The PDK used here is IHP SG13G2 with a modified .lib file: the timing, capacitance and power values were changed, while the .lef, .gds and wire RC files are unchanged. All results below are for the modified .lib, and differ from what the original PDK gives.

$ cat config.mk
export PLATFORM = ihp-sg13g2
export DESIGN_NAME = reset_request_generator
export DESIGN_NICKNAME = d
export VERILOG_FILES = /design/src/rtl/reset_pkg.sv /design/src/rtl/button_debouncer.sv /design/src/rtl/reset_request_generator.sv
export SDC_FILE = /design/constraint.sdc
export NUM_CORES = 1
export LEC_CHECK = 0
export BUFFER_PORTS_ARGS = -buffer_cell sg13g2_buf_2
export CAP_MARGIN = 0
export CORE_MARGIN = 20
export CORE_UTILIZATION = 60
export DETAILED_ROUTE_END_ITERATION = 8
export LIB_FILES = /design/modified/sg13g2_stdcell_typ_1p20V_25C.lib
export PLACE_DENSITY = 0.82
export SLEW_MARGIN = 20
export SYNTH_ARGS = -nofsm -noshare
export SYNTH_HDL_FRONTEND = slang
export SYNTH_SLANG_ARGS = --single-unit
$ cat constraint.sdc
create_clock -name I_CLK -period 2.48 [get_ports I_CLK]
set_input_delay 0.372 -clock I_CLK [delete_from_list [all_inputs] [get_ports I_CLK]]
set_output_delay 0.372 -clock I_CLK [all_outputs]
set_load 0.005 [all_outputs]
$ cat src/rtl/reset_pkg.sv
// Shared definitions for the reset request path: FSM states, cause encoding
// and the fixed-priority cause selector.
package reset_pkg;

  localparam int CAUSE_W      = 3;
  localparam int CAUSE_BUTTON = 0;
  localparam int CAUSE_WDT    = 1;
  localparam int CAUSE_SW     = 2;

  typedef enum logic [1:0] {
    IDLE    = 2'd0,
    ASSERT  = 2'd1,
    HOLDOFF = 2'd2
  } rst_state_e;

  typedef logic [CAUSE_W-1:0] cause_t;

  // Button beats watchdog beats software; result is one-hot or zero.
  function automatic cause_t select_cause(input logic btn, input logic wdt, input logic sw);
    cause_t c;
    c = '0;
    if (btn)      c[CAUSE_BUTTON] = 1'b1;
    else if (wdt) c[CAUSE_WDT]    = 1'b1;
    else if (sw)  c[CAUSE_SW]     = 1'b1;
    return c;
  endfunction

endpackage

$ cat src/rtl/button_debouncer.sv
// Two-flop synchronizer, stability counter and registered rising-edge strobe
// for the raw reset button.
module button_debouncer #(
  parameter logic [15:0] DEBOUNCE_CYCLES = 16'd50000
) (
  input  logic I_CLK,
  input  logic I_ASYNC_RESET,
  input  logic button,
  output logic rise
);

  logic        sync_p0;
  logic        sync_p1;
  logic        level_p2;
  logic        level_p3;
  logic [15:0] stable_cnt;

  // Stage 0/1: metastability synchronizer
  always_ff @(posedge I_CLK or posedge I_ASYNC_RESET) begin
    if (I_ASYNC_RESET) begin
      sync_p0 <= 1'b0;
      sync_p1 <= 1'b0;
    end else begin
      sync_p0 <= button;
      sync_p1 <= sync_p0;
    end
  end

  // Stage 2: level follows the input only after an unbroken run of mismatches
  always_ff @(posedge I_CLK or posedge I_ASYNC_RESET) begin
    if (I_ASYNC_RESET) begin
      level_p2   <= 1'b0;
      stable_cnt <= '0;
    end else if (sync_p1 == level_p2) begin
      stable_cnt <= '0;
    end else if (stable_cnt == DEBOUNCE_CYCLES - 16'd1) begin
      level_p2   <= sync_p1;
      stable_cnt <= '0;
    end else begin
      stable_cnt <= stable_cnt + 16'd1;
    end
  end

  // Stage 3: rising-edge detect
  always_ff @(posedge I_CLK or posedge I_ASYNC_RESET) begin
    if (I_ASYNC_RESET) begin
      level_p3 <= 1'b0;
      rise     <= 1'b0;
    end else begin
      level_p3 <= level_p2;
      rise     <= level_p2 & ~level_p3;
    end
  end

  a_deb_nonzero: assert property (@(posedge I_CLK) disable iff (I_ASYNC_RESET)
                                  DEBOUNCE_CYCLES != 16'd0)
    else $error("button_debouncer: DEBOUNCE_CYCLES must be nonzero");

endmodule

$ cat src/rtl/reset_request_generator.sv
// Merges button, watchdog and software triggers into one fixed-width reset
// pulse with holdoff, and keeps a sticky record of the last cause.
module reset_request_generator
  import reset_pkg::*;
#(
  parameter logic [15:0] DEBOUNCE_CYCLES  = 16'd50000,
  parameter logic [23:0] WDT_CYCLES       = 24'd4000000,
  parameter logic [7:0]  REQ_PULSE_CYCLES = 8'd8,
  parameter logic [7:0]  HOLDOFF_CYCLES   = 8'd64
) (
  input  logic               I_CLK,
  input  logic               I_ASYNC_RESET,
  input  logic               I_BUTTON,
  input  logic               I_WDT_ENABLE,
  input  logic               I_WDT_KICK,
  input  logic               I_SW_RESET_REQ,
  output logic               O_SW_RESET_ACK,
  output logic               O_RESET_REQ,
  output logic [CAUSE_W-1:0] O_RESET_CAUSE,
  output logic               O_BUSY
);

  rst_state_e  state;
  rst_state_e  next_state;
  logic [7:0]  phase_cnt;
  logic [23:0] wdt_cnt;
  logic        btn_rise;
  logic        is_idle;
  logic        btn_trig;
  logic        wdt_trig;
  logic        sw_trig;
  cause_t      cause_sel;
  cause_t      cause_d;
  logic        req_d;
  logic        busy_d;
  logic        ack_d;

  button_debouncer #(
    .DEBOUNCE_CYCLES (DEBOUNCE_CYCLES)
  ) u_button_debouncer (
    .I_CLK         (I_CLK),
    .I_ASYNC_RESET (I_ASYNC_RESET),
    .button        (I_BUTTON),
    .rise          (btn_rise)
  );

  assign is_idle   = (state == IDLE);
  assign btn_trig  = is_idle & btn_rise;
  assign wdt_trig  = is_idle & I_WDT_ENABLE & ~I_WDT_KICK & (wdt_cnt == '0);
  assign sw_trig   = is_idle & I_SW_RESET_REQ;
  assign cause_sel = select_cause(btn_trig, wdt_trig, sw_trig);

  // Watchdog only runs while idle and enabled; reaching zero reloads it too.
  always_ff @(posedge I_CLK or posedge I_ASYNC_RESET) begin
    if (I_ASYNC_RESET) begin
      wdt_cnt <= WDT_CYCLES - 24'd1;
    end else if (!is_idle || !I_WDT_ENABLE || I_WDT_KICK || (wdt_cnt == '0)) begin
      wdt_cnt <= WDT_CYCLES - 24'd1;
    end else begin
      wdt_cnt <= wdt_cnt - 24'd1;
    end
  end

  always_ff @(posedge I_CLK or posedge I_ASYNC_RESET) begin
    if (I_ASYNC_RESET) begin
      state          <= IDLE;
      phase_cnt      <= '0;
      O_RESET_REQ    <= 1'b0;
      O_BUSY         <= 1'b0;
      O_SW_RESET_ACK <= 1'b0;
      O_RESET_CAUSE  <= '0;
    end else begin
      state          <= next_state;
      phase_cnt      <= ((next_state != state) || is_idle) ? 8'd0 : phase_cnt + 8'd1;
      O_RESET_REQ    <= req_d;
      O_BUSY         <= busy_d;
      O_SW_RESET_ACK <= ack_d;
      O_RESET_CAUSE  <= cause_d;
    end
  end

  always_comb begin
    next_state = state;
    unique case (state)
      IDLE:    if (cause_sel != '0) next_state = ASSERT;
      ASSERT:  if (phase_cnt == REQ_PULSE_CYCLES - 8'd1) next_state = HOLDOFF;
      HOLDOFF: if (phase_cnt == HOLDOFF_CYCLES - 8'd1) next_state = IDLE;
      default: next_state = IDLE;
    endcase
  end

  // Outputs are registered copies of what the next state implies.
  always_comb begin
    req_d   = (next_state == ASSERT);
    busy_d  = (next_state != IDLE);
    ack_d   = cause_sel[CAUSE_SW];
    cause_d = O_RESET_CAUSE;
    if (cause_sel != '0) cause_d = cause_sel;
  end

  a_params_nonzero: assert property (@(posedge I_CLK) disable iff (I_ASYNC_RESET)
                                     (REQ_PULSE_CYCLES != 8'd0) && (HOLDOFF_CYCLES != 8'd0) &&
                                     (WDT_CYCLES != 24'd0))
    else $error("reset_request_generator: zero-valued timing parameter");

endmodule

$ cat ihp-sg13g2_excerpts/config.mk
# Some lines of ihp-sg13g2/config.mk
# The design's config.mk overrides what is set with ?=.
export DONT_USE_CELLS += \
sg13g2_lgcp_1 \
sg13g2_sighold \
sg13g2_slgcp_1 \
sg13g2_dfrbp_2
export IO_PLACER_V ?= Metal2
export IO_PLACER_H ?= Metal3
export CORE_MARGIN ?= 17.5
export PLACE_DENSITY ?= 0.65
export MIN_ROUTING_LAYER    ?= Metal2
export MAX_ROUTING_LAYER    ?= Metal5
$ cat ihp-sg13g2_excerpts/tech.lef
# Some lines of ihp-sg13g2/lef/sg13g2_tech.lef
LAYER Metal1
  TYPE ROUTING ;
  DIRECTION HORIZONTAL ;
  PITCH 0.42 ;
  WIDTH 0.16 ;
END Metal1
LAYER Metal2
  TYPE ROUTING ;
  DIRECTION VERTICAL ;
  PITCH 0.48 ;
  WIDTH 0.20 ;
END Metal2
LAYER Metal3
  TYPE ROUTING ;
  DIRECTION HORIZONTAL ;
  PITCH 0.42 ;
  WIDTH 0.20 ;
END Metal3
LAYER Metal4
  TYPE ROUTING ;
  DIRECTION VERTICAL ;
  PITCH 0.48 ;
  WIDTH 0.20 ;
END Metal4
LAYER Metal5
  TYPE ROUTING ;
  DIRECTION HORIZONTAL ;
  PITCH 0.42 ;
  WIDTH 0.20 ;
END Metal5
# Some lines of ihp-sg13g2/lef/sg13g2_stdcell.lef
SITE CoreSite
  CLASS CORE ;
  SIZE 0.48 BY 3.78 ;
END CoreSite
$ cat ihp-sg13g2_excerpts/setRC.tcl
# Some lines of ihp-sg13g2/setRC.tcl
# kohm/um and pF/um, for estimates until the routed wires are extracted.
set_layer_rc -layer Metal2 -resistance 2.53519E-03 -capacitance 1.69121E-04
set_layer_rc -layer Metal3 -resistance 1.54329E-03 -capacitance 1.82832E-04
set_layer_rc -layer Metal4 -resistance 6.31424E-04 -capacitance 1.66454E-04
set_layer_rc -layer Metal5 -resistance 6.84051E-04 -capacitance 8.57431E-05
set_wire_rc -signal -resistance 2.07259E-03 -capacitance 1.73072E-04
set_wire_rc -clock -resistance 2.48603E-03 -capacitance 1.44812E-04
$ cat ihp-sg13g2_excerpts/modified/cells.lib
/* modified .lib (not the original values) */
/* An excerpt, not the whole library; the values are the modified ones that the flow read. It holds,
   for a selection of cell families, the type with the most total area after synthesis of the first
   run. Some cells of the worst setup path after layout of the first run are included. Delay tables
   are given for some arcs of that path, cut to the rows and columns near its slews and loads. The
   other tables are samples, cut to their first index points. Everything else is left out. */
/* /design/modified/sg13g2_stdcell_typ_1p20V_25C.lib (modified) */
library (sg13g2_stdcell_typ_1p20V_25C) {
  delay_model : table_lookup;
  capacitive_load_unit (1,pf);
  leakage_power_unit : "1pW";
  time_unit : "1ns";
  voltage_unit : "1V";
  nom_voltage : 1.2;
  power_lut_template (POWER_7x7ds1) {
    variable_1 : input_transition_time;
    variable_2 : total_output_net_capacitance;
  }
  lu_table_template (TIMING_DELAY_7x7ds1) {
    variable_1 : input_net_transition;
    variable_2 : total_output_net_capacitance;
  }
  power_lut_template (passive_POWER_7x1ds1) {
    variable_1 : input_transition_time;
  }
  cell (sg13g2_a21oi_1) {
    area : 9.072;
    cell_leakage_power : 97.3055;
    pin (Y) {
      direction : "output";
      function : "!((A1*A2)+B1)";
      timing () {
        related_pin : "A1";
        timing_sense : negative_unate;
        timing_type : combinational;
        cell_rise (TIMING_DELAY_7x7ds1) {
          index_1 ("0.0186, 0.0966");
          index_2 ("0.001, 0.0234");
          values ( \
            "0.0389355, 0.148323", \
            "0.0602977, 0.175264" \
          );
        }
      }
    }
    pin (A1) {
      direction : "input";
      capacitance : 0.00244128;
      rise_capacitance : 0.0024186;
      fall_capacitance : 0.00246396;
    }
    pin (A2) {
      direction : "input";
      capacitance : 0.00247009;
      rise_capacitance : 0.00250761;
      fall_capacitance : 0.00243256;
    }
    pin (B1) {
      direction : "input";
      capacitance : 0.00233141;
      rise_capacitance : 0.00238853;
      fall_capacitance : 0.00227431;
    }
  }
  cell (sg13g2_and3_1) {
    area : 12.7008;
    cell_leakage_power : 205.327;
    pin (X) {
      direction : "output";
      function : "(A*B*C)";
    }
    pin (A) {
      direction : "input";
      capacitance : 0.0019525;
      rise_capacitance : 0.00194702;
      fall_capacitance : 0.00195798;
    }
    pin (B) {
      direction : "input";
      capacitance : 0.0019361;
      rise_capacitance : 0.00196853;
      fall_capacitance : 0.00190366;
    }
    pin (C) {
      direction : "input";
      capacitance : 0.00194231;
      rise_capacitance : 0.00198399;
      fall_capacitance : 0.00190063;
    }
  }
  cell (sg13g2_and4_1) {
    area : 14.5152;
    pin (X) {
      direction : "output";
      function : "(A*B*C*D)";
      timing () {
        related_pin : "A";
        timing_sense : positive_unate;
        timing_type : combinational;
        cell_rise (TIMING_DELAY_7x7ds1) {
          index_1 ("0.0966, 0.174");
          index_2 ("0.001, 0.0234, 0.039");
          values ( \
            "0.12372, 0.195575, 0.234694", \
            "0.144845, 0.21749, 0.256869" \
          );
        }
      }
    }
    pin (A) {
      direction : "input";
      capacitance : 0.00182472;
      rise_capacitance : 0.00181443;
      fall_capacitance : 0.00183502;
    }
    pin (B) {
      direction : "input";
      capacitance : 0.00192176;
      rise_capacitance : 0.0019483;
      fall_capacitance : 0.00189521;
    }
    pin (C) {
      direction : "input";
      capacitance : 0.00191822;
      rise_capacitance : 0.00195193;
      fall_capacitance : 0.00188451;
    }
    pin (D) {
      direction : "input";
      capacitance : 0.00192435;
      rise_capacitance : 0.00196532;
      fall_capacitance : 0.00188336;
    }
  }
  cell (sg13g2_buf_1) {
    area : 7.2576;
    pin (X) {
      direction : "output";
      function : "A";
      timing () {
        related_pin : "A";
        timing_sense : positive_unate;
        timing_type : combinational;
        cell_rise (TIMING_DELAY_7x7ds1) {
          index_1 ("0.0966, 0.174, 0.3294, 0.6408");
          index_2 ("0.001, 0.0234");
          values ( \
            "0.0713579, 0.128336", \
            "0.0892577, 0.14687", \
            "0.114301, 0.174325", \
            "0.147968, 0.214147" \
          );
        }
      }
    }
    pin (A) {
      direction : "input";
      capacitance : 0.00187861;
      rise_capacitance : 0.00190297;
      fall_capacitance : 0.00185426;
    }
  }
  cell (sg13g2_buf_8) {
    area : 23.5872;
    cell_leakage_power : 990.547;
    pin (X) {
      direction : "output";
      function : "A";
    }
    pin (A) {
      direction : "input";
      capacitance : 0.0071096;
      rise_capacitance : 0.00722835;
      fall_capacitance : 0.00699086;
    }
  }
  cell (sg13g2_dfrbpq_1) {
    area : 48.9888;
    cell_leakage_power : 643.25;
    pin (Q) {
      direction : "output";
      function : "IQ";
      timing () {
        related_pin : "CLK";
        timing_sense : non_unate;
        timing_type : rising_edge;
        cell_rise (TIMING_DELAY_7x7ds1) {
          index_1 ("0.0186, 0.0966");
          index_2 ("0.001, 0.0234, 0.039");
          values ( \
            "0.211021, 0.299101, 0.357577", \
            "0.261742, 0.350598, 0.409231" \
          );
        }
      }
    }
    pin (CLK) {
      direction : "input";
      capacitance : 0.00199417;
      rise_capacitance : 0.00213793;
      fall_capacitance : 0.00182645;
      internal_power () {
        rise_power (passive_POWER_7x1ds1) {
          index_1 ("0.0186, 0.0966");
          values ( \
            "0.00817463, 0.00788877" \
          );
        }
      }
    }
    pin (D) {
      direction : "input";
      capacitance : 0.00102213;
      rise_capacitance : 0.00101486;
      fall_capacitance : 0.0010294;
    }
    pin (RESET_B) {
      direction : "input";
      capacitance : 0.0036624;
      rise_capacitance : 0.00366954;
      fall_capacitance : 0.00365643;
    }
    ff (IQ,IQN) {
      clear : "RESET_B'";
      clocked_on : "CLK";
      next_state : "D";
    }
  }
  cell (sg13g2_inv_1) {
    area : 5.4432;
    cell_leakage_power : 88.2045;
    pin (Y) {
      direction : "output";
      function : "!(A)";
      timing () {
        related_pin : "A";
        timing_sense : negative_unate;
        timing_type : combinational;
        cell_rise (TIMING_DELAY_7x7ds1) {
          index_1 ("0.0186, 0.0966");
          index_2 ("0.001, 0.0234");
          values ( \
            "0.020976, 0.0865948", \
            "0.0406301, 0.129927" \
          );
        }
      }
    }
    pin (A) {
      direction : "input";
      capacitance : 0.00275275;
      rise_capacitance : 0.00280243;
      fall_capacitance : 0.00270308;
    }
  }
  cell (sg13g2_mux2_1) {
    area : 18.144;
    cell_leakage_power : 194.608;
    pin (X) {
      direction : "output";
      function : "(!S*A0)+(S*A1)";
      timing () {
        related_pin : "A0";
        timing_sense : positive_unate;
        timing_type : combinational;
        cell_rise (TIMING_DELAY_7x7ds1) {
          index_1 ("0.0186, 0.0966, 0.174");
          index_2 ("0.001, 0.0234, 0.039");
          values ( \
            "0.087094, 0.164946, 0.213881", \
            "0.126244, 0.204463, 0.253504", \
            "0.152886, 0.232089, 0.281288" \
          );
        }
      }
    }
    pin (A0) {
      direction : "input";
      capacitance : 0.00278055;
      rise_capacitance : 0.00282301;
      fall_capacitance : 0.00273808;
    }
    pin (A1) {
      direction : "input";
      capacitance : 0.00288461;
      rise_capacitance : 0.0029269;
      fall_capacitance : 0.00284232;
    }
    pin (S) {
      direction : "input";
      capacitance : 0.00505031;
      rise_capacitance : 0.00509659;
      fall_capacitance : 0.00500403;
    }
  }
  cell (sg13g2_nand2_1) {
    area : 7.2576;
    cell_leakage_power : 69.0588;
    pin (Y) {
      direction : "output";
      function : "!(A*B)";
    }
    pin (A) {
      direction : "input";
      capacitance : 0.00294365;
      rise_capacitance : 0.00298619;
      fall_capacitance : 0.0029011;
    }
    pin (B) {
      direction : "input";
      capacitance : 0.00303768;
      rise_capacitance : 0.00315795;
      fall_capacitance : 0.0029174;
    }
  }
  cell (sg13g2_nand4_1) {
    area : 10.8864;
    pin (Y) {
      direction : "output";
      function : "!(A*B*C*D)";
      timing () {
        related_pin : "C";
        timing_sense : negative_unate;
        timing_type : combinational;
        cell_fall (TIMING_DELAY_7x7ds1) {
          index_1 ("0.0966, 0.174, 0.3294");
          index_2 ("0.001, 0.0234");
          values ( \
            "0.138389, 0.378975", \
            "0.162047, 0.413384", \
            "0.196993, 0.475188" \
          );
        }
      }
    }
    pin (A) {
      direction : "input";
      capacitance : 0.00292845;
      rise_capacitance : 0.00296052;
      fall_capacitance : 0.00289637;
    }
    pin (B) {
      direction : "input";
      capacitance : 0.00307055;
      rise_capacitance : 0.00316912;
      fall_capacitance : 0.00297196;
    }
    pin (C) {
      direction : "input";
      capacitance : 0.00308965;
      rise_capacitance : 0.00320119;
      fall_capacitance : 0.00297811;
    }
    pin (D) {
      direction : "input";
      capacitance : 0.00305933;
      rise_capacitance : 0.0031837;
      fall_capacitance : 0.00293497;
    }
  }
  cell (sg13g2_nor2_1) {
    area : 7.2576;
    cell_leakage_power : 87.8989;
    pin (Y) {
      direction : "output";
      function : "!(A+B)";
      timing () {
        related_pin : "A";
        timing_sense : negative_unate;
        timing_type : combinational;
        cell_fall (TIMING_DELAY_7x7ds1) {
          index_1 ("0.0186, 0.0966");
          index_2 ("0.001, 0.0234");
          values ( \
            "0.0299249, 0.0912248", \
            "0.0612097, 0.146664" \
          );
        }
      }
      internal_power () {
        related_pin : "B";
        rise_power (POWER_7x7ds1) {
          index_1 ("0.0186, 0.0966");
          index_2 ("0.001, 0.0234, 0.039");
          values ( \
            "0.00171762, 0.00203889, 0.00204082", \
            "0.00165348, 0.00184412, 0.00187143" \
          );
        }
      }
    }
    pin (A) {
      direction : "input";
      capacitance : 0.00243254;
      rise_capacitance : 0.00240974;
      fall_capacitance : 0.00245534;
    }
    pin (B) {
      direction : "input";
      capacitance : 0.00233525;
      rise_capacitance : 0.00239422;
      fall_capacitance : 0.00227627;
    }
  }
  cell (sg13g2_o21ai_1) {
    area : 9.072;
    cell_leakage_power : 102.578;
    pin (Y) {
      direction : "output";
      function : "!((A1+A2)*B1)";
      timing () {
        related_pin : "A1";
        timing_sense : negative_unate;
        timing_type : combinational;
        cell_rise (TIMING_DELAY_7x7ds1) {
          index_1 ("0.0966, 0.174");
          index_2 ("0.0234, 0.039");
          values ( \
            "0.253472, 0.360035", \
            "0.280927, 0.387881" \
          );
        }
      }
    }
    pin (A1) {
      direction : "input";
      capacitance : 0.00273096;
      rise_capacitance : 0.00280599;
      fall_capacitance : 0.00265593;
    }
    pin (A2) {
      direction : "input";
      capacitance : 0.00270589;
      rise_capacitance : 0.00285731;
      fall_capacitance : 0.00255446;
    }
    pin (B1) {
      direction : "input";
      capacitance : 0.0025998;
      rise_capacitance : 0.00267269;
      fall_capacitance : 0.00252691;
    }
  }
  cell (sg13g2_or2_1) {
    area : 9.072;
    pin (X) {
      direction : "output";
      function : "(A+B)";
      timing () {
        related_pin : "B";
        timing_sense : positive_unate;
        timing_type : combinational;
        cell_fall (TIMING_DELAY_7x7ds1) {
          index_1 ("0.174, 0.3294, 0.6408");
          index_2 ("0.001, 0.0234");
          values ( \
            "0.168774, 0.249365", \
            "0.208454, 0.292668", \
            "0.263089, 0.355393" \
          );
        }
      }
    }
    pin (A) {
      direction : "input";
      capacitance : 0.00259219;
      rise_capacitance : 0.00258227;
      fall_capacitance : 0.0026021;
    }
    pin (B) {
      direction : "input";
      capacitance : 0.00241198;
      rise_capacitance : 0.00246641;
      fall_capacitance : 0.00235753;
    }
  }
  cell (sg13g2_or3_1) {
    area : 12.7008;
    cell_leakage_power : 90.223;
    pin (X) {
      direction : "output";
      function : "(A+B+C)";
    }
    pin (A) {
      direction : "input";
      capacitance : 0.00272394;
      rise_capacitance : 0.00273505;
      fall_capacitance : 0.00271284;
    }
    pin (B) {
      direction : "input";
      capacitance : 0.00265401;
      rise_capacitance : 0.0026926;
      fall_capacitance : 0.00261542;
    }
    pin (C) {
      direction : "input";
      capacitance : 0.00252323;
      rise_capacitance : 0.00262436;
      fall_capacitance : 0.00242212;
    }
  }
  cell (sg13g2_xor2_1) {
    area : 14.5152;
    cell_leakage_power : 253.199;
    pin (X) {
      direction : "output";
      function : "(A^B)";
      timing () {
        related_pin : "A";
        timing_sense : non_unate;
        timing_type : combinational;
        cell_rise (TIMING_DELAY_7x7ds1) {
          index_1 ("0.0186, 0.0966");
          index_2 ("0.001, 0.0234, 0.039");
          values ( \
            "0.0898511, 0.291721, 0.42998", \
            "0.13363, 0.342364, 0.481073" \
          );
        }
      }
      internal_power () {
        related_pin : "B";
        rise_power (POWER_7x7ds1) {
          index_1 ("0.0186, 0.0966");
          index_2 ("0.001, 0.0234, 0.039");
          values ( \
            "0.00786684, 0.00740331, 0.00716366", \
            "0.00709535, 0.0070339, 0.00687906" \
          );
        }
      }
    }
    pin (A) {
      direction : "input";
      capacitance : 0.00591763;
      rise_capacitance : 0.00598806;
      fall_capacitance : 0.00584719;
    }
    pin (B) {
      direction : "input";
      capacitance : 0.00528968;
      rise_capacitance : 0.00537327;
      fall_capacitance : 0.00520608;
    }
  }
}
# results with the modified .lib
# Word-level counts from Yosys, hierarchy flattened
# Index checks and enable logic that the tools add are counted.
[classes]
magnitude_cmp = 0
addsub = 3
mux = 13
eq_ne = 8
div_mod_pow = 0
multipliers = 0
n_reduce_logical = 11
n_shift = 0
n_bitwise = 9
[ops]
columns = ["operator", "n"]
rows = [
  ["$mux 16", 2],
  ["$logic_not 24->1", 1],
  ["$mux 24", 1],
  ["$sub 24x1->24 const B", 1],
  ["$add 16x1->16 const B", 1],
  ["$eq 16x16->1 const B", 1],
  ["$add 8x1->8 const B", 1],
  ["$eq 8x3->1 const B", 1],
  ["$eq 8x6->1 const B", 1],
  ["$mux 2", 4],
  ["$mux 8", 1],
  ["$and 1x1->1", 6],
  ["$pmux 2 s3", 1],
  ["$eq 2x1->1 const B", 2],
  ["$logic_or 1x1->1", 4],
  ["$mux 1", 4],
  ["$not 1->1", 3],
  ["$reduce_bool 3->1", 1],
  ["$eq 2x2->1 const B", 1],
  ["$logic_not 1->1", 2],
  ["$logic_not 2->1", 1],
  ["$ne 2x2->1", 1],
  ["$reduce_and 2->1", 1],
  ["$reduce_bool 2->1", 1],
  ["$eq 1x1->1", 1],
]
[word_totals]
latchBits = 0
inputBits = 6
mem_bits_rw = 0
romBits = 0
memories = 0
regBits = 61
out_inout_bits = 6
word_cells = 57

# Logic depth before layout (Yosys ltp)
# Gate-level depths: netlist of the first run.
[depth]
depth_word = 12
depth_mapped = 9
depth_no_buf = 5

# Modules after synthesis
# A second synthesis of the first run with hierarchy kept.
[hier_totals]
hier_cells = 276
area_unflattened_um2 = 5080.3
[by_module_without_submodules]
columns = ["module", "area_per_inst_um2", "cells_per_inst", "seq_area_each_um2", "instances"]
rows = [
  ["reset_request_generator", 3331.2, 184, 1910.6, 1],
  ["button_debouncer", 1749.1, 92, 1028.8, 1],
]

# Worst setup path after synthesis of the first run
# OpenSTA, ideal clock, no wires.
[synth_path]
path_type = "flip-flop to flip-flop"
from = "reg u_button_debouncer.stable_cnt[0]"
to = "reg u_button_debouncer.stable_cnt[15]"
setup_slack_ps = 1104
arrival_time_ps = 1207
required_ps = 2311
period_less_slack_ps = 1376
stages_incl_launch_ff = 6
setup_ps = 169
path_cell_list = "dfrbpq_1 nand4_1 nor3_2 nand4_1 xor2_1 nor2_1"
[synth_via]
elab_chain_len = 3
elab_cells_between_ends = 4
classes_between = "1 x add/sub; 1 x eq/ne; 2 x mux"
[synth_lines]
columns = ["item", "line", "source"]
rows = [
  ["start: declaration", "button_debouncer.sv:16", "logic [15:0] stable_cnt;"],
  ["start signal: assignment", "button_debouncer.sv:40", "stable_cnt <= stable_cnt + 16'd1;"],
  ["$add 16x1->16 or $eq 16x16->1 (tied branches)", "button_debouncer.sv:40, button_debouncer.sv:36", ""],
  ["$mux 16 (*)", "button_debouncer.sv:36", "end else if (stable_cnt == DEBOUNCE_CYCLES - 16'd1) begin"],
  ["$mux 16 (*)", "button_debouncer.sv:34", "end else if (sync_p1 == level_p2) begin"],
]
# Mark *: on every way between the ends. The rest lies on a longest branch, timed or not.
# A chain may end at the register's enable or synchronous reset.

# Worst setup path in the final report of the first run
[layout_path]
from = "reg wdt_cnt[0]"
to = "reg wdt_cnt[5]"
[layout_via]
elab_chain_len = 3
elab_cells_between_ends = 4
classes_between = "1 x add/sub; 1 x mux; 2 x reduce/logical"
[layout_lines]
columns = ["item", "line", "source"]
rows = [
  ["start: declaration", "reset_request_generator.sv:26", "logic [23:0] wdt_cnt;"],
  ["start signal: assignment", "reset_request_generator.sv:56", "wdt_cnt <= WDT_CYCLES - 24'd1;"],
  ["start signal: assignment", "reset_request_generator.sv:58", "wdt_cnt <= WDT_CYCLES - 24'd1;"],
  ["start signal: assignment", "reset_request_generator.sv:60", "wdt_cnt <= wdt_cnt - 24'd1;"],
  ["parallel branches: the longest is 2 deep, another holds $sub 24x1->24", "-", ""],
  ["$mux 24 (*)", "reset_request_generator.sv:57", "end else if (!is_idle || !I_WDT_ENABLE || I_WDT_KICK || (wdt_cnt == '0)) begin"],
]
# Mark *: on every way between the ends.

# Use of the excerpt's cells after synthesis of the first run
[synth_cells_by_type]
columns = ["lib_cell", "n", "total_area_um2"]
rows = [
  ["dfrbpq_1", 60, 2939.3],
  ["nor2_1", 47, 341.1],
  ["xor2_1", 20, 290.3],
  ["nand2_1", 24, 174.2],
  ["nand4_1", 9, 98.0],
  ["a21oi_1", 9, 81.6],
  ["o21ai_1", 8, 72.6],
  ["or3_1", 5, 63.5],
  ["and3_1", 4, 50.8],
  ["buf_8", 2, 47.2],
  ["and4_1", 3, 43.5],
  ["inv_1", 7, 38.1],
  ["buf_1", 5, 36.3],
  ["mux2_1", 1, 18.1],
  ["or2_1", 2, 18.1],
  ["types not in the excerpt (15)", 66, 829.1],
  ["total", 272, 5142.0],
]

# Slew, load and delay along the final worst setup path of the first run
# With extracted wires. A load is pins plus wire; the timer also models wire resistance, so a delay can differ from the table's value at that load.
[layout_path_start]
path_type = "flip-flop to flip-flop"
launch_clk_at_ns = 0.2511
[layout_path_arcs]
columns = ["lib_cell", "pins", "edges", "input_wire_delay_ns", "input_transition_ns", "fanout", "output_load_pF", "cell_delay_ns"]
rows = [
  ["dfrbpq_1", "CLK to Q", "rise to rise", 0.0000, 0.0233, 5, 0.0201, 0.2893],
  ["and4_1", "A to X", "rise to rise", 0.0001, 0.1202, 6, 0.0257, 0.2079],
  ["nand4_1", "C to Y", "rise to fall", 0.0003, 0.1053, 6, 0.0207, 0.3539],
  ["or2_1", "B to X", "fall to fall", 0.0003, 0.3377, 5, 0.0188, 0.2768],
  ["o21ai_1", "A1 to Y", "fall to rise", 0.0001, 0.0972, 7, 0.0281, 0.2852],
  ["buf_1", "A to X", "rise to rise", 0.0004, 0.2995, 6, 0.0209, 0.1623],
  ["nor2_1", "A to Y", "rise to fall", 0.0003, 0.0825, 1, 0.0038, 0.0657],
]
[layout_capture]
arrival_time_ns = 1.8937
required_ns = 2.5664
setup_slack_ns = 0.6727

# results with the modified .lib
==> results of run 1 <==
placed cells by master (no fill, tap or decap), types with 6 or more instances in the layout:
master	n
sg13g2_dfrbpq_1	60
sg13g2_nor2_1	47
sg13g2_nand2_1	24
sg13g2_xor2_1	20
sg13g2_xnor2_1	19
sg13g2_buf_8	16
sg13g2_buf_1	16
sg13g2_buf_2	15
sg13g2_nand4_1	9
sg13g2_nand3_1	9
sg13g2_a21oi_1	9
sg13g2_o21ai_1	8
sg13g2_inv_1	7
sg13g2_nor3_1	7
sg13g2_nor4_1	6
cell type report:
class | instances | area [sq um]
Multi-Input combinational cell | 195 | 2040
Fill cell | 342 | 2350
Clock buffer | 21 | 428
Sequential cell | 60 | 2940
Timing Repair Buffer | 27 | 216
Inverter | 7 | 38.1
final timing paths:
kind,from,endpoint,slack (ns),cells past startpoint
hold reg to reg,u_button_debouncer.sync_p0,u_button_debouncer.sync_p1,0.26,0
max in group asynchronous,I_ASYNC_RESET,wdt_cnt[22],1.51,5
hold / removal,I_BUTTON,u_button_debouncer.sync_p0,0.21,1
setup reg to reg,wdt_cnt[0],wdt_cnt[5],0.67,6
min in group asynchronous,I_ASYNC_RESET,phase_cnt[1],0.49,2
setup / recovery,wdt_cnt[0],wdt_cnt[5],0.67,6
per-layer routing:
metal / vias up / GRT usage (%) / part of all wire [%]
Metal1: 1036 / - / -
Metal2: 814 / 14.6 / 55
Metal3: 26 / 8.77 / 43
Metal4: 0 / 0 / 1.8
Metal5: - / 0 / 0
power breakdown:
part	total, uW	switching (uW)	internal, uW
clock	777	215	562
combinational	146	86.4	59.9
sequential	1070	35.8	1030
total	1990	337	1660
registers in the layout (all words and copies together) (netlist names):
register                       flops
u_button_debouncer.sync_p1         1
u_button_debouncer.sync_p0         1
state                              2
wdt_cnt                           24
u_button_debouncer.rise            1
O_RESET_CAUSE                      3
O_BUSY                             1
u_button_debouncer.level_p3        1
u_button_debouncer.stable_cnt     16
u_button_debouncer.level_p2        1
phase_cnt                          8
O_SW_RESET_ACK                     1
cells by family after synthesis:
family	after synthesis	synth area share [%]
xor+xnor	39	11.0
simple gates	135	24.6
buf+inv	17	3.11
compound gates	20	3.74
mux	1	0.353
flops	60	57.2
metrics by stage:
stage	total power (uW)	cell area, sq um	hold WS [ns]	utilization (%)	setup slack [ns]
floorplan	1180	5140	0.248	-	1.01
global route	2070	5660	0.185	70.7	0.487
CTS	2010	5660	0.197	70.7	0.676
detailed placement	1220	5240	0.250	65.4	0.671
finish	1990	5660	0.210	70.7	0.673
global placement	1210	5240	0.251	65.4	0.812
worst max-delay path, delay by kind of cell, from the launching register on:
| family | cells | cell delay [ns] |
|---|---|---|
| and+or+nand+nor | 4 | 0.91 |
| DFF | 1 | 0.29 |
| AOI/OAI and AO/OA | 1 | 0.29 |
| buffers and inverters | 1 | 0.16 |
==> key figures, run 1 <==
Synth
  • Most frequent cells after synthesis: sg13g2_dfrbpq_1 (60), sg13g2_nor2_1 (47), sg13g2_nand2_1 (24)
  • Flip-flop and latch count after synthesis: 60
  • Synth unique cells: 30
  • Mean instance size in the synthesized netlist: 18.9 sq um
  • Top flip-flop cell by instance count after synthesis: sg13g2_dfrbpq_1
  • Most frequently used cell type in the post-synthesis netlist: sg13g2_dfrbpq_1
  • Sequential-to-total area share from yosys stat: 57.2%
  • Cell area after synthesis: 5140 sq um
  • Dominant cell type by area after synthesis: sg13g2_dfrbpq_1
  • Top post-synthesis cells by area: sg13g2_dfrbpq_1 (57%), sg13g2_nor2_1 (6.6%), sg13g2_xor2_1 (5.6%)
  • Post-Synthesis Net Count: 278
  • Synthesized instance count: 272
  • Number of warnings reported in the yosys synthesis log: 1
  • Share of the synthesized area in the top cell type: 57.2%

Die
  • Initial standard-cell utilization of the core: 64.2%
  • Row Count: 23
  • Total core area: 8010 sq um
  • Chip Width: 133 um
  • Die Y-Extent: 133 um
  • Top-level I/O count: 12
  • Tap cells: 0
  • Die ar.: 17600 sq um

STA
  • Headroom to the max-slew limit: 81.7%
  • Number of max-fanout violations in the final report: 1
  • Slew at the pin with the worst max-slew slack: 0.459 ns
  • Fin crit period: 1.81 ns
  • Number of slew-limit violations in the final report: 0
  • Final hold violation count: 0
  • Setup-failing EPs final: 0
  • Tcrit/Tclk final: 72.9%
  • Maximum clock rate: 553 MHz
  • Total Neg Setup Slack: 0 ns
  • Unrepaired setup endpoints after global routing: false
  • Final clock skew: 0.00496 ns

CTS
  • Clock root buffer: sg13g2_buf_4
  • Reg clk slew, reported paths: 0.02 ns
  • Setup Fix Bufs, Post-CTS: 0
  • Worst-skew pair later-pin latency: 0.25 ns
  • TritonCTS Buffers: 17
  • Clock tree sinks: 60
  • Maximum buffer depth of the clock tree: 2
  • Maximum level of the CTS H-tree: 4
  • Hold-fix buffers, CTS: 0
  • TritonCTS clock tree: done
  • Count of instances resized after the clock tree is built: 0

Pwr
  • Power per standard cell area: 352 nW/um^2
  • Highest ir drop seen on vdd: 0.00286 V
  • Pleak: 0.237 uW

Routing
  • First-pass iteration count of the detailed router: 4
  • DRT Metal2 WL: 3650 um
  • Mean routed wirelength per cell: 21.4 um
  • Number of remaining DRC errors: 0
  • Routed via count: 1876
  • Initial detailed-routing violation count: 73
  • Length of routed Metal3 wiring: 2860 um
  • Total length of routed Metal4 wires: 121 um
  • Final routed wirelength across all metal layers: 6640 um
  • Post-route ant nets: 0
  • Via count normalized by instance count: 6.05

Cells and area
  • Post-route insts no fill: 310
  • Proportion of layout cells with a drive suffix above 1: 13.2%
  • ANT cells: 0
  • Final nets: 314
  • Area growth syn-to-layout: 10.2%

Critical path
  • Crit path largest cell delay: 0.35 ns
  • Element type at the critical path end: register
  • Critical path cell sequence: and4_1 > nand4_1 > or2_1 > o21ai_1 > buf_1 > nor2_1
  • Crit Path Category: reg -> reg
  • Setup crit start kind: register
  • Worst endpoint required time: 2.57 ns
  • Arrival time worst endpoint: 1.89 ns
  • Maximum fanout along the worst path: 7
  • Critical-path cell with the highest stage delay: sg13g2_nand4_1

Global route
  • Overall routing resource usage: 5.66%
  • Via count of the first global-routing pass: 1956
  • Number of antenna violations at the first check in global routing: 0
  • Maximum number of pins on one net before global-route repair: 17
  • First-pass GRT wire length: 11200 um
  • Overall overflow remaining after global route: 0

Placed design
  • Dpl cells: 289
  • DP HPWL: 4860 um
  • Routability congestion estimate: 0.475
  • Count of port buffers added during placement: 11

Status
  • Status: complete, but fails checks
  • Violations in the final reports: max-fanout violations

Hold path
  • Classification of the worst-slack hold path: in -> reg

Run
  • Number of max-capacitance violations reported: 0
No activity file was read; power rests on OpenSTA's default activity.
==> run 2, diff against run 1 <==
--- a/config.mk
+++ b/config.mk
@@ -5,13 +5,14 @@
 export SDC_FILE = /design/constraint.sdc
 export NUM_CORES = 1
 export LEC_CHECK = 0
+export ABC_AREA = 1
 export BUFFER_PORTS_ARGS = -buffer_cell sg13g2_buf_2
 export CAP_MARGIN = 0
 export CORE_MARGIN = 20
-export CORE_UTILIZATION = 60
+export CORE_UTILIZATION = 59
 export DETAILED_ROUTE_END_ITERATION = 8
 export LIB_FILES = /design/modified/sg13g2_stdcell_typ_1p20V_25C.lib
-export PLACE_DENSITY = 0.82
+export PLACE_DENSITY = 0.81
 export SLEW_MARGIN = 20
 export SYNTH_ARGS = -nofsm -noshare
 export SYNTH_HDL_FRONTEND = slang
==> constraint.sdc (replaced) <==
create_clock -name I_CLK -period 1.8 [get_ports I_CLK]
set_input_delay 0.27 -clock I_CLK [delete_from_list [all_inputs] [get_ports I_CLK]]
set_output_delay 0.27 -clock I_CLK [all_outputs]
set_load 0.005 [all_outputs]
# results with the modified .lib
==> run 2 against run 1 <==
  * The flow still finishes with violations (max-fanout violations)
  * Clock power grew 39%
  * Worst hold slack lost 0.10 ns
  * Register-to-register slack lost 0.64 ns
  * Synthesized cell count grew 11%
  * Design area grew 1.5%
  * Non-clock buffer count grew 21
  * Critical path depth grew 5
  * Clock skew shrank 0.00096 ns
  * Final cell count grew 19%
  * Sequential cell count is the same
==> key figures, run 2 <==
Status
  • Status: complete, but fails checks (unchanged)
  • Violations in the final reports: max-fanout violations (unchanged)

CTS
  • Maximum buffer depth of the clock tree: 2 (unchanged)
  • Clock root buffer: sg13g2_buf_4 (unchanged)
  • Worst-skew pair later-pin latency: 0.25 ns (about the same)
  • TritonCTS Buffers: 17 (unchanged)
  • Clock tree sinks: 60 (unchanged)
  • TritonCTS clock tree: done (unchanged)
  • Reg clk slew, reported paths: 0.02 ns (about the same)
  • Maximum level of the CTS H-tree: 4 (unchanged)
  • Hold-fix buffers, CTS: 0 (unchanged)

Synth
  • Dominant cell type by area after synthesis: sg13g2_dfrbpq_1 (unchanged)
  • Share of the synthesized area in the top cell type: 59.1% (was 57.2%)
  • Synth unique cells: 25 (was 30)
  • Top flip-flop cell by instance count after synthesis: sg13g2_dfrbpq_1 (unchanged)
  • Cell area after synthesis: 4970 sq um (was 5140 sq um)
  • Sequential-to-total area share from yosys stat: 59.1% (was 57.2%)
  • Flip-flop and latch count after synthesis: 60 (unchanged)
  • Most frequently used cell type in the post-synthesis netlist: sg13g2_nor2_1 (was sg13g2_dfrbpq_1)
  • Synthesized instance count: 303 (was 272)
  • Most frequent cells after synthesis: sg13g2_nor2_1 (62), sg13g2_dfrbpq_1 (60), sg13g2_inv_1 (58) (was sg13g2_dfrbpq_1 (60), sg13g2_nor2_1 (47), sg13g2_nand2_1 (24))
  • Number of warnings reported in the yosys synthesis log: 1 (unchanged)
  • Mean instance size in the synthesized netlist: 16.4 sq um (was 18.9 sq um)
  • Top post-synthesis cells by area: sg13g2_dfrbpq_1 (59%), sg13g2_nor2_1 (9.0%), sg13g2_nor3_1 (6.7%) (was sg13g2_dfrbpq_1 (57%), sg13g2_nor2_1 (6.6%), sg13g2_xor2_1 (5.6%))
  • Post-Synthesis Net Count: 309 (was 278)

STA
  • Number of slew-limit violations in the final report: 0 (unchanged)
  • Final clock skew: 0.00401 ns (was 0.00496 ns)
  • Tcrit/Tclk final: 97.9% (was 72.9%)
  • Unrepaired setup endpoints after global routing: true (was false)
  • Number of max-fanout violations in the final report: 1 (unchanged)
  • Headroom to the max-slew limit: 87.4% (was 81.7%)
  • Final hold violation count: 0 (unchanged)
  • Setup-failing EPs final: 0 (unchanged)
  • Slew at the pin with the worst max-slew slack: 0.317 ns (was 0.459 ns)
  • Fin crit period: 1.76 ns (was 1.81 ns)
  • Maximum clock rate: 567 MHz (was 553 MHz)

Global route
  • Metal2 Use GR: 14.6% (about the same)
  • Maximum number of pins on one net before global-route repair: 17 (unchanged)
  • Via count of the first global-routing pass: 2001 (was 1956)
  • Overall overflow remaining after global route: 0 (unchanged)
  • Number of antenna violations at the first check in global routing: 0 (unchanged)
  • Overall routing resource usage: 5.60% (was 5.66%)
  • First-pass GRT wire length: 10900 um (was 11200 um)
  • Most crowded layer after global routing: Metal2 (unchanged)
  • Metal3 routing resource usage after global routing: 8.55% (was 8.77%)
  • Metal4 track utilization from global routing: 0% (unchanged)

Hold path
  • Worst Hold Launch: I_BUTTON (unchanged)
  • Classification of the worst-slack hold path: in -> reg (unchanged)
  • Sink of the worst hold path: u_button_debouncer.sync_p0 (unchanged)
  • Worst Hold Path Cells: 1 (unchanged)

Critical path
  • Crit Path Category: reg -> reg (unchanged)
  • Worst reg2reg endpoint: wdt_cnt[16] (was wdt_cnt[5])
  • Worst endpoint required time: 1.91 ns (was 2.57 ns)
  • Maximum fanout along the worst path: 4 (was 7)
  • Startpoint of the most critical register-to-register path: wdt_cnt[1] (was wdt_cnt[0])
  • Crit path largest cell delay: 0.24 ns (was 0.35 ns)
  • Depth of the worst register-to-register path: 11 (was 6)
  • Element type at the critical path end: register (unchanged)
  • Arrival time worst endpoint: 1.87 ns (was 1.89 ns)
  • Register-to-register setup slack: 0.04 ns (was 0.67 ns)
  • Count of buffer and inverter cells on the critical path: 2 (was 1)
  • Critical path cell sequence: and3_2 > nand3_1 > nor3_2 > nand3_1 > buf_2 > nor3_2 > nand3_1 > nor3_2 > buf_2 > a21oi_2 > and2_1 (was and4_1 > nand4_1 > or2_1 > o21ai_1 > buf_1 > nor2_1)
  • Critical-path cell with the highest stage delay: sg13g2_dfrbpq_1 (was sg13g2_nand4_1)
  • Worst path top cell family by delay: simple AND/OR/NAND/NOR gates (unchanged)
  • Setup crit start kind: register (unchanged)

Die
  • Total core area: 7930 sq um (was 8010 sq um)
  • Chip Width: 132 um (was 133 um)
  • Tap cells: 0 (unchanged)
  • Top-level I/O count: 12 (unchanged)
  • Row Count: 23 (unchanged)
  • Die Y-Extent: 132 um (was 133 um)
  • Initial standard-cell utilization of the core: 62.7% (was 64.2%)
  • Die ar.: 17400 sq um (was 17600 sq um)

Routing
  • Number of remaining DRC errors: 0 (unchanged)
  • First-pass iteration count of the detailed router: 4 (unchanged)
  • Mean routed wirelength per cell: 18.4 um (was 21.4 um)
  • Total length of routed Metal4 wires: 143 um (was 121 um)
  • Length of routed Metal3 wiring: 2740 um (was 2860 um)
  • Routed via count: 2060 (was 1876)
  • DRT Metal2 WL: 3910 um (was 3650 um)
  • Final routed wirelength across all metal layers: 6800 um (was 6640 um)
  • Via count normalized by instance count: 5.58 (was 6.05)
  • Post-route ant nets: 0 (unchanged)
  • Initial detailed-routing violation count: 91 (was 73)

Cells and area
  • Final nets: 373 (was 314)
  • Largest register by flop count: wdt_cnt (unchanged)
  • Commonest cells after routing, fill and taps aside: sg13g2_nor2_1 (61), sg13g2_dfrbpq_1 (58), sg13g2_inv_1 (58), sg13g2_nor3_1 (35), sg13g2_buf_1 (33) (was sg13g2_dfrbpq_1 (60), sg13g2_nor2_1 (47), sg13g2_nand2_1 (24), sg13g2_xor2_1 (20), sg13g2_xnor2_1 (19))
  • Proportion of layout cells with a drive suffix above 1: 15.7% (was 13.2%)
  • Fraction of the core area covered by cells at the end of the flow: 72.5% (was 70.7%)
  • Post-route insts no fill: 369 (was 310)
  • Max FFs per register: 24 (unchanged)
  • Registers with the most flip-flops: wdt_cnt: 24 flops, u_button_debouncer.stable_cnt: 16 flops, phase_cnt: 8 flops (unchanged)
  • ANT cells: 0 (unchanged)
  • Area growth syn-to-layout: 15.6% (was 10.2%)
  • Commonest non-fill, non-tap cell in the layout: sg13g2_nor2_1 (was sg13g2_dfrbpq_1)

Pwr
  • Pleak: 0.220 uW (was 0.237 uW)
  • Part of the total power dissipated in the clock network: 44.3% (was 39.0%)
  • Sw frac: 13.4% (was 16.9%)
  • Combinational power share: 1.2% (was 7.3%)
  • Net switching power of the design: 327 uW (was 337 uW)
  • Highest ir drop seen on vdd: 0.00339 V (was 0.00286 V)
  • Total internal power: 2110 uW (was 1660 uW)
  • Power per standard cell area: 425 nW/um^2 (was 352 nW/um^2)
  • Sequential fraction of design power: 54.6% (was 53.7%)

Placed design
  • Count of port buffers added during placement: 11 (unchanged)
  • Dpl cells: 333 (was 289)
  • DP HPWL: 4890 um (was 4860 um)
  • Routability congestion estimate: 0.474 (was 0.475)

Run
  • Number of max-capacitance violations reported: 0 (unchanged)
## run 2: per-stage QoR
stage          setup slack, ns  setup TNS [ns]  hold WS, ns  area [sq um]  power (uW)
2_1_floorplan           0.0329               0        0.248          4970        1360
3_3_place_gp             0.118               0        0.254          5180        1370
3_5_place_dp            0.0368               0        0.251          5180        1370
4_1_cts                 0.0359               0       0.0994          5610        2460
5_1_grt                -0.0662          -0.489       0.0851          5750        2510
6_report                0.0372               0        0.108          5750        2440
## run 2: worst register-to-register path, stage by stage (launching register included)
cell,delay (ns)
sg13g2_dfrbpq_1,0.24
sg13g2_and3_2,0.14
sg13g2_nand3_1,0.12
sg13g2_nor3_2,0.13
sg13g2_nand3_1,0.18
sg13g2_buf_2,0.10
sg13g2_nor3_2,0.13
sg13g2_nand3_1,0.22
sg13g2_nor3_2,0.17
sg13g2_buf_2,0.10
sg13g2_a21oi_2,0.04
sg13g2_and2_1,0.05
## run 2: area by class of cell
| class | count | area, sq um |
|---|---|---|
| Multi-Input combinational cell | 181 | 1670 |
| Sequential cell | 60 | 2940 |
| Fill cell | 359 | 2180 |
| Inverter | 59 | 327 |
| Clock buffer | 21 | 428 |
| Timing Repair Buffer | 48 | 376 |
## run 2: power groups by stage
stage               registers [uW]  clock network, uW  logic, uW
floorplan                     1340                  0       14.3
detailed placement            1340                  0       28.5
global placement              1340                  0       28.1
finish                        1330               1080       28.1
global route                  1330               1150       32.3
CTS                           1330               1100       28.8
## run 2: worst max path at each step
stage,cells past startpoint,slack (ns),start,endpoint
2_1_floorplan,12,0.03,wdt_cnt[0],wdt_cnt[16]
3_3_place_gp,10,0.12,wdt_cnt[0],wdt_cnt[19]
3_5_place_dp,10,0.04,wdt_cnt[0],wdt_cnt[19]
4_1_cts,10,0.04,wdt_cnt[0],wdt_cnt[19]
5_1_grt,11,-0.07,wdt_cnt[2],wdt_cnt[16]
6_report,11,0.04,wdt_cnt[1],wdt_cnt[16]
## run 2: layer usage
metal,up-vias,share of wire [%]
Metal2,888,58
Metal1,1142,-
Metal5,-,0
Metal4,0,2.1
Metal3,30,40
## run 2: logic make-up after synthesis
| kind of cell | Yosys count | synth area share (%) |
|---|---|---|
| AND/OR/NAND/NOR | 153 | 27.1 |
| XOR/XNOR | 4 | 1.17 |
| buffers and inverters | 62 | 7.66 |
| multiplexers | 1 | 0.365 |
| flip-flops | 60 | 59.1 |
| AO/OA/AOI/OAI | 23 | 4.56 |
## run 2: repair_timing
| item | in CTS | in global routing |
|---|---|---|
| setup endpoints to repair | 0 | 25 |
| resized for setup | 0 | 7 |
| setup buffers | 0 | 16 |
==> run 3, diff against run 2 <==
--- a/config.mk
+++ b/config.mk
@@ -8,11 +8,12 @@
 export ABC_AREA = 1
 export BUFFER_PORTS_ARGS = -buffer_cell sg13g2_buf_2
 export CAP_MARGIN = 0
+export CORE_ASPECT_RATIO = 1.1
 export CORE_MARGIN = 20
-export CORE_UTILIZATION = 59
+export CORE_UTILIZATION = 54
 export DETAILED_ROUTE_END_ITERATION = 8
 export LIB_FILES = /design/modified/sg13g2_stdcell_typ_1p20V_25C.lib
-export PLACE_DENSITY = 0.81
+export PLACE_DENSITY = 0.79
 export SLEW_MARGIN = 20
 export SYNTH_ARGS = -nofsm -noshare
 export SYNTH_HDL_FRONTEND = slang
==> constraint.sdc (replaced) <==
create_clock -name I_CLK -period 1.6 [get_ports I_CLK]
set_input_delay 0.24 -clock I_CLK [delete_from_list [all_inputs] [get_ports I_CLK]]
set_output_delay 0.24 -clock I_CLK [all_outputs]
set_load 0.005 [all_outputs]
# results with the modified .lib
==> run 3 against run 2 <==
  * The flow finishes with violations (max-fanout violations, negative setup slack)
  * Worst setup slack worse by 0.16 ns
  * Routed wire length rose by 8.0%
  * Maximum frequency increased by 2.1%
  * Utilization fell by 2.0 points
  * Critical path depth increased by 1
  * Register-to-register slack lost 0.16 ns
  * First-iteration DRC count grew 34%
  * Sequential power up 13%
  * Worst hold slack got worse by 0.032 ns
  * Clock power grew 12%
  * Power is 12% higher
  * Critical endpoint is now O_RESET_CAUSE[1]
  * Largest cell class unchanged
==> key figures, run 3 (synthesized netlist as in run 2, its figures left out) <==
CTS
  • TritonCTS Buffers: 17 (unchanged)
  • Worst-skew pair later-pin latency: 0.25 ns (about the same)
  • TritonCTS clock tree: done (unchanged)
  • Hold-fix buffers, CTS: 0 (unchanged)
  • Clock root buffer: sg13g2_buf_4 (unchanged)
  • Maximum level of the CTS H-tree: 4 (unchanged)
  • Reg clk slew, reported paths: 0.02 ns (about the same)
  • Clock tree sinks: 60 (unchanged)
  • Maximum buffer depth of the clock tree: 2 (unchanged)

Routing
  • Number of remaining DRC errors: 0 (unchanged)
  • First-pass iteration count of the detailed router: 4 (unchanged)
  • Via count normalized by instance count: 5.51 (was 5.58)
  • Final routed wirelength across all metal layers: 7350 um (was 6800 um)
  • Routed via count: 2149 (was 2060)
  • Initial detailed-routing violation count: 122 (was 91)
  • Mean routed wirelength per cell: 18.8 um (was 18.4 um)
  • Post-route ant nets: 0 (unchanged)

Cells and area
  • Seq. cell area: 2940 sq um (unchanged)
  • Proportion of layout cells with a drive suffix above 1: 23.3% (was 15.7%)
  • ANT cells: 0 (unchanged)
  • Largest register by flop count: wdt_cnt (unchanged)
  • Max FFs per register: 24 (unchanged)
  • Fraction of the core area covered by cells at the end of the flow: 70.5% (was 72.5%)
  • Final nets: 394 (was 373)
  • Commonest cells after routing, fill and taps aside: sg13g2_dfrbpq_1 (58), sg13g2_inv_1 (56), sg13g2_nor2_1 (52), sg13g2_buf_1 (46), sg13g2_nor3_1 (26) (was sg13g2_nor2_1 (61), sg13g2_dfrbpq_1 (58), sg13g2_inv_1 (58), sg13g2_nor3_1 (35), sg13g2_buf_1 (33))
  • Cell area after layout: 6080 sq um (was 5750 sq um)
  • Area growth syn-to-layout: 22.2% (was 15.6%)
  • Registers with the most flip-flops: wdt_cnt: 24 flops, u_button_debouncer.stable_cnt: 16 flops, phase_cnt: 8 flops (unchanged)
  • Area of combinational cells with multiple inputs: 1800 sq um (was 1670 sq um)
  • Number of inserted filler cells in the final layout: 385 (was 359)
  • Commonest non-fill, non-tap cell in the layout: sg13g2_dfrbpq_1 (was sg13g2_nor2_1)
  • Post-route insts no fill: 390 (was 369)

Pwr
  • Sw frac: 13.2% (was 13.4%)
  • Total internal power: 2380 uW (was 2110 uW)
  • Pleak: 0.257 uW (was 0.220 uW)
  • Power per standard cell area: 452 nW/um^2 (was 425 nW/um^2)
  • Net switching power of the design: 364 uW (was 327 uW)
  • Part of the total power dissipated in the clock network: 44.0% (was 44.3%)
  • Combinational power share: 1.3% (was 1.2%)
  • Total power consumption of the routed design: 2750 uW (was 2440 uW)
  • Sequential fraction of design power: 54.6% (about the same)
  • Highest ir drop seen on vdd: 0.00459 V (was 0.00339 V)

Placed design
  • Routability congestion estimate: 0.488 (was 0.474)
  • Dpl cells: 346 (was 333)
  • Dpl cell area: 5320 sq um (was 5180 sq um)
  • Setup slack after placement: -0.00571 ns (was 0.0368 ns)
  • Count of port buffers added during placement: 11 (unchanged)
  • DP HPWL: 5000 um (was 4890 um)

Status
  • Status: complete, but fails checks (unchanged)
  • Violations in the final reports: max-fanout violations, negative setup slack (was max-fanout violations)

Die
  • Top-level I/O count: 12 (unchanged)
  • Initial standard-cell utilization of the core: 57.7% (was 62.7%)
  • Row Count: 25 (was 23)
  • Total core area: 8620 sq um (was 7930 sq um)
  • Chip Width: 132 um (about the same)
  • Die ar.: 18500 sq um (was 17400 sq um)
  • Die Y-Extent: 141 um (was 132 um)
  • Tap cells: 0 (unchanged)

Global route
  • Overall routing resource usage: 5.67% (was 5.60%)
  • First-pass GRT wire length: 11700 um (was 10900 um)
  • Overall overflow remaining after global route: 0 (unchanged)
  • Number of antenna violations at the first check in global routing: 0 (unchanged)
  • Maximum number of pins on one net before global-route repair: 17 (unchanged)
  • Via count of the first global-routing pass: 2114 (was 2001)

Critical path
  • Arrival time worst endpoint: 1.83 ns (was 1.87 ns)
  • Maximum fanout along the worst path: 4 (unchanged)
  • Startpoint of the most critical register-to-register path: wdt_cnt[2] (was wdt_cnt[1])
  • Crit Path Category: reg -> reg (unchanged)
  • Beginning of the critical path: wdt_cnt[2] (was wdt_cnt[1])
  • Setup crit start kind: register (unchanged)
  • Element type at the critical path end: register (unchanged)
  • Worst endpoint required time: 1.70 ns (was 1.91 ns)

Run
  • Number of max-capacitance violations reported: 0 (unchanged)

STA
  • Headroom to the max-slew limit: 87.7% (was 87.4%)
  • Unrepaired setup endpoints after global routing: true (unchanged)
  • Setup-failing EPs final: 29 (was 0)
  • Tcrit/Tclk final: 108% (was 97.9%)
  • Slew at the pin with the worst max-slew slack: 0.309 ns (was 0.317 ns)
  • Number of slew-limit violations in the final report: 0 (unchanged)
  • Post-layout worst setup margin: -0.127 ns (was 0.0372 ns)
  • Final hold violation count: 0 (unchanged)
  • Maximum clock rate: 579 MHz (was 567 MHz)
  • Fin crit period: 1.73 ns (was 1.76 ns)
  • Number of max-fanout violations in the final report: 1 (unchanged)
  • Final clock skew: 0.00231 ns (was 0.00401 ns)

Hold path
  • Classification of the worst-slack hold path: in -> reg (unchanged)
  • Worst Hold Launch: I_BUTTON (unchanged)
==> run 3: critical path, stage by stage (launching register included) <==
cell and delay (ns):
sg13g2_dfrbpq_2 0.24, sg13g2_and3_2 0.13, sg13g2_nand3_1 0.15, sg13g2_nor3_2 0.15
sg13g2_nand3_1 0.13, sg13g2_buf_2 0.10, sg13g2_nor3_2 0.14, sg13g2_nand2_2 0.16
sg13g2_nor3_2 0.14, sg13g2_buf_2 0.10, sg13g2_and3_1 0.09, sg13g2_a21oi_1 0.03
sg13g2_inv_1 0.03
==> run 3: stage by stage <==
stage | hold slack [ns] | setup TNS (ns)
6_report | 0.0761 | -2.64
5_1_grt | 0.0504 | -6.34
4_1_cts | 0.0677 | 0
3_5_place_dp | 0.251 | -0.0199
3_3_place_gp | 0.251 | 0
2_1_floorplan | 0.248 | -3.73
==> run 3: worst paths after layout <==
kind	endpoint	slack [ns]	cells after the start
worst min-delay path	u_button_debouncer.sync_p0	0.08	1
min in group asynchronous	wdt_cnt[3]	0.35	2
worst max register to register	O_RESET_CAUSE[1]	-0.13	12
worst min register to register	u_button_debouncer.sync_p1	0.26	0
worst max-delay path	O_RESET_CAUSE[1]	-0.13	12
max in group asynchronous	u_button_debouncer.stable_cnt[10]	0.87	4
==> run 3: layer usage <==
metal	vias to the layer above	routed length (um)	GRT usage, %
Metal5	-	0	0
Metal4	0	126	0
Metal3	27	2910	8.16
Metal2	933	4310	15.5
Metal1	1189	-	-
==> run 3: cell type report <==
| class | count | area share, % |
|---|---|---|
| sequential | 60 | 48.4 |
| multi-input combinational | 181 | 29.6 |
| timing repair buffer | 69 | 9.49 |
| clock buffer | 21 | 7.04 |
| inverter | 59 | 5.43 |
==> run 3: power groups by stage <==
stage	Combinational [uW]	Clock (uW)	Sequential (uW)
after floorplan	16.0	0	1510
after global placement	32.2	0	1510
after detailed placement	33.4	0	1510
after CTS	33.7	1220	1500
after global routing	41.9	1290	1500
final	37.0	1210	1500
==> run 3: timing repair <==
action | 4_1_cts | 5_1_grt
pin swaps | 2 | 14
gates cloned | 0 | 0
resized for setup | 2 | 34
setup buffers | 7 | 17
hold endpoints to repair | 0 | 0
setup endpoints to repair | 13 | 33
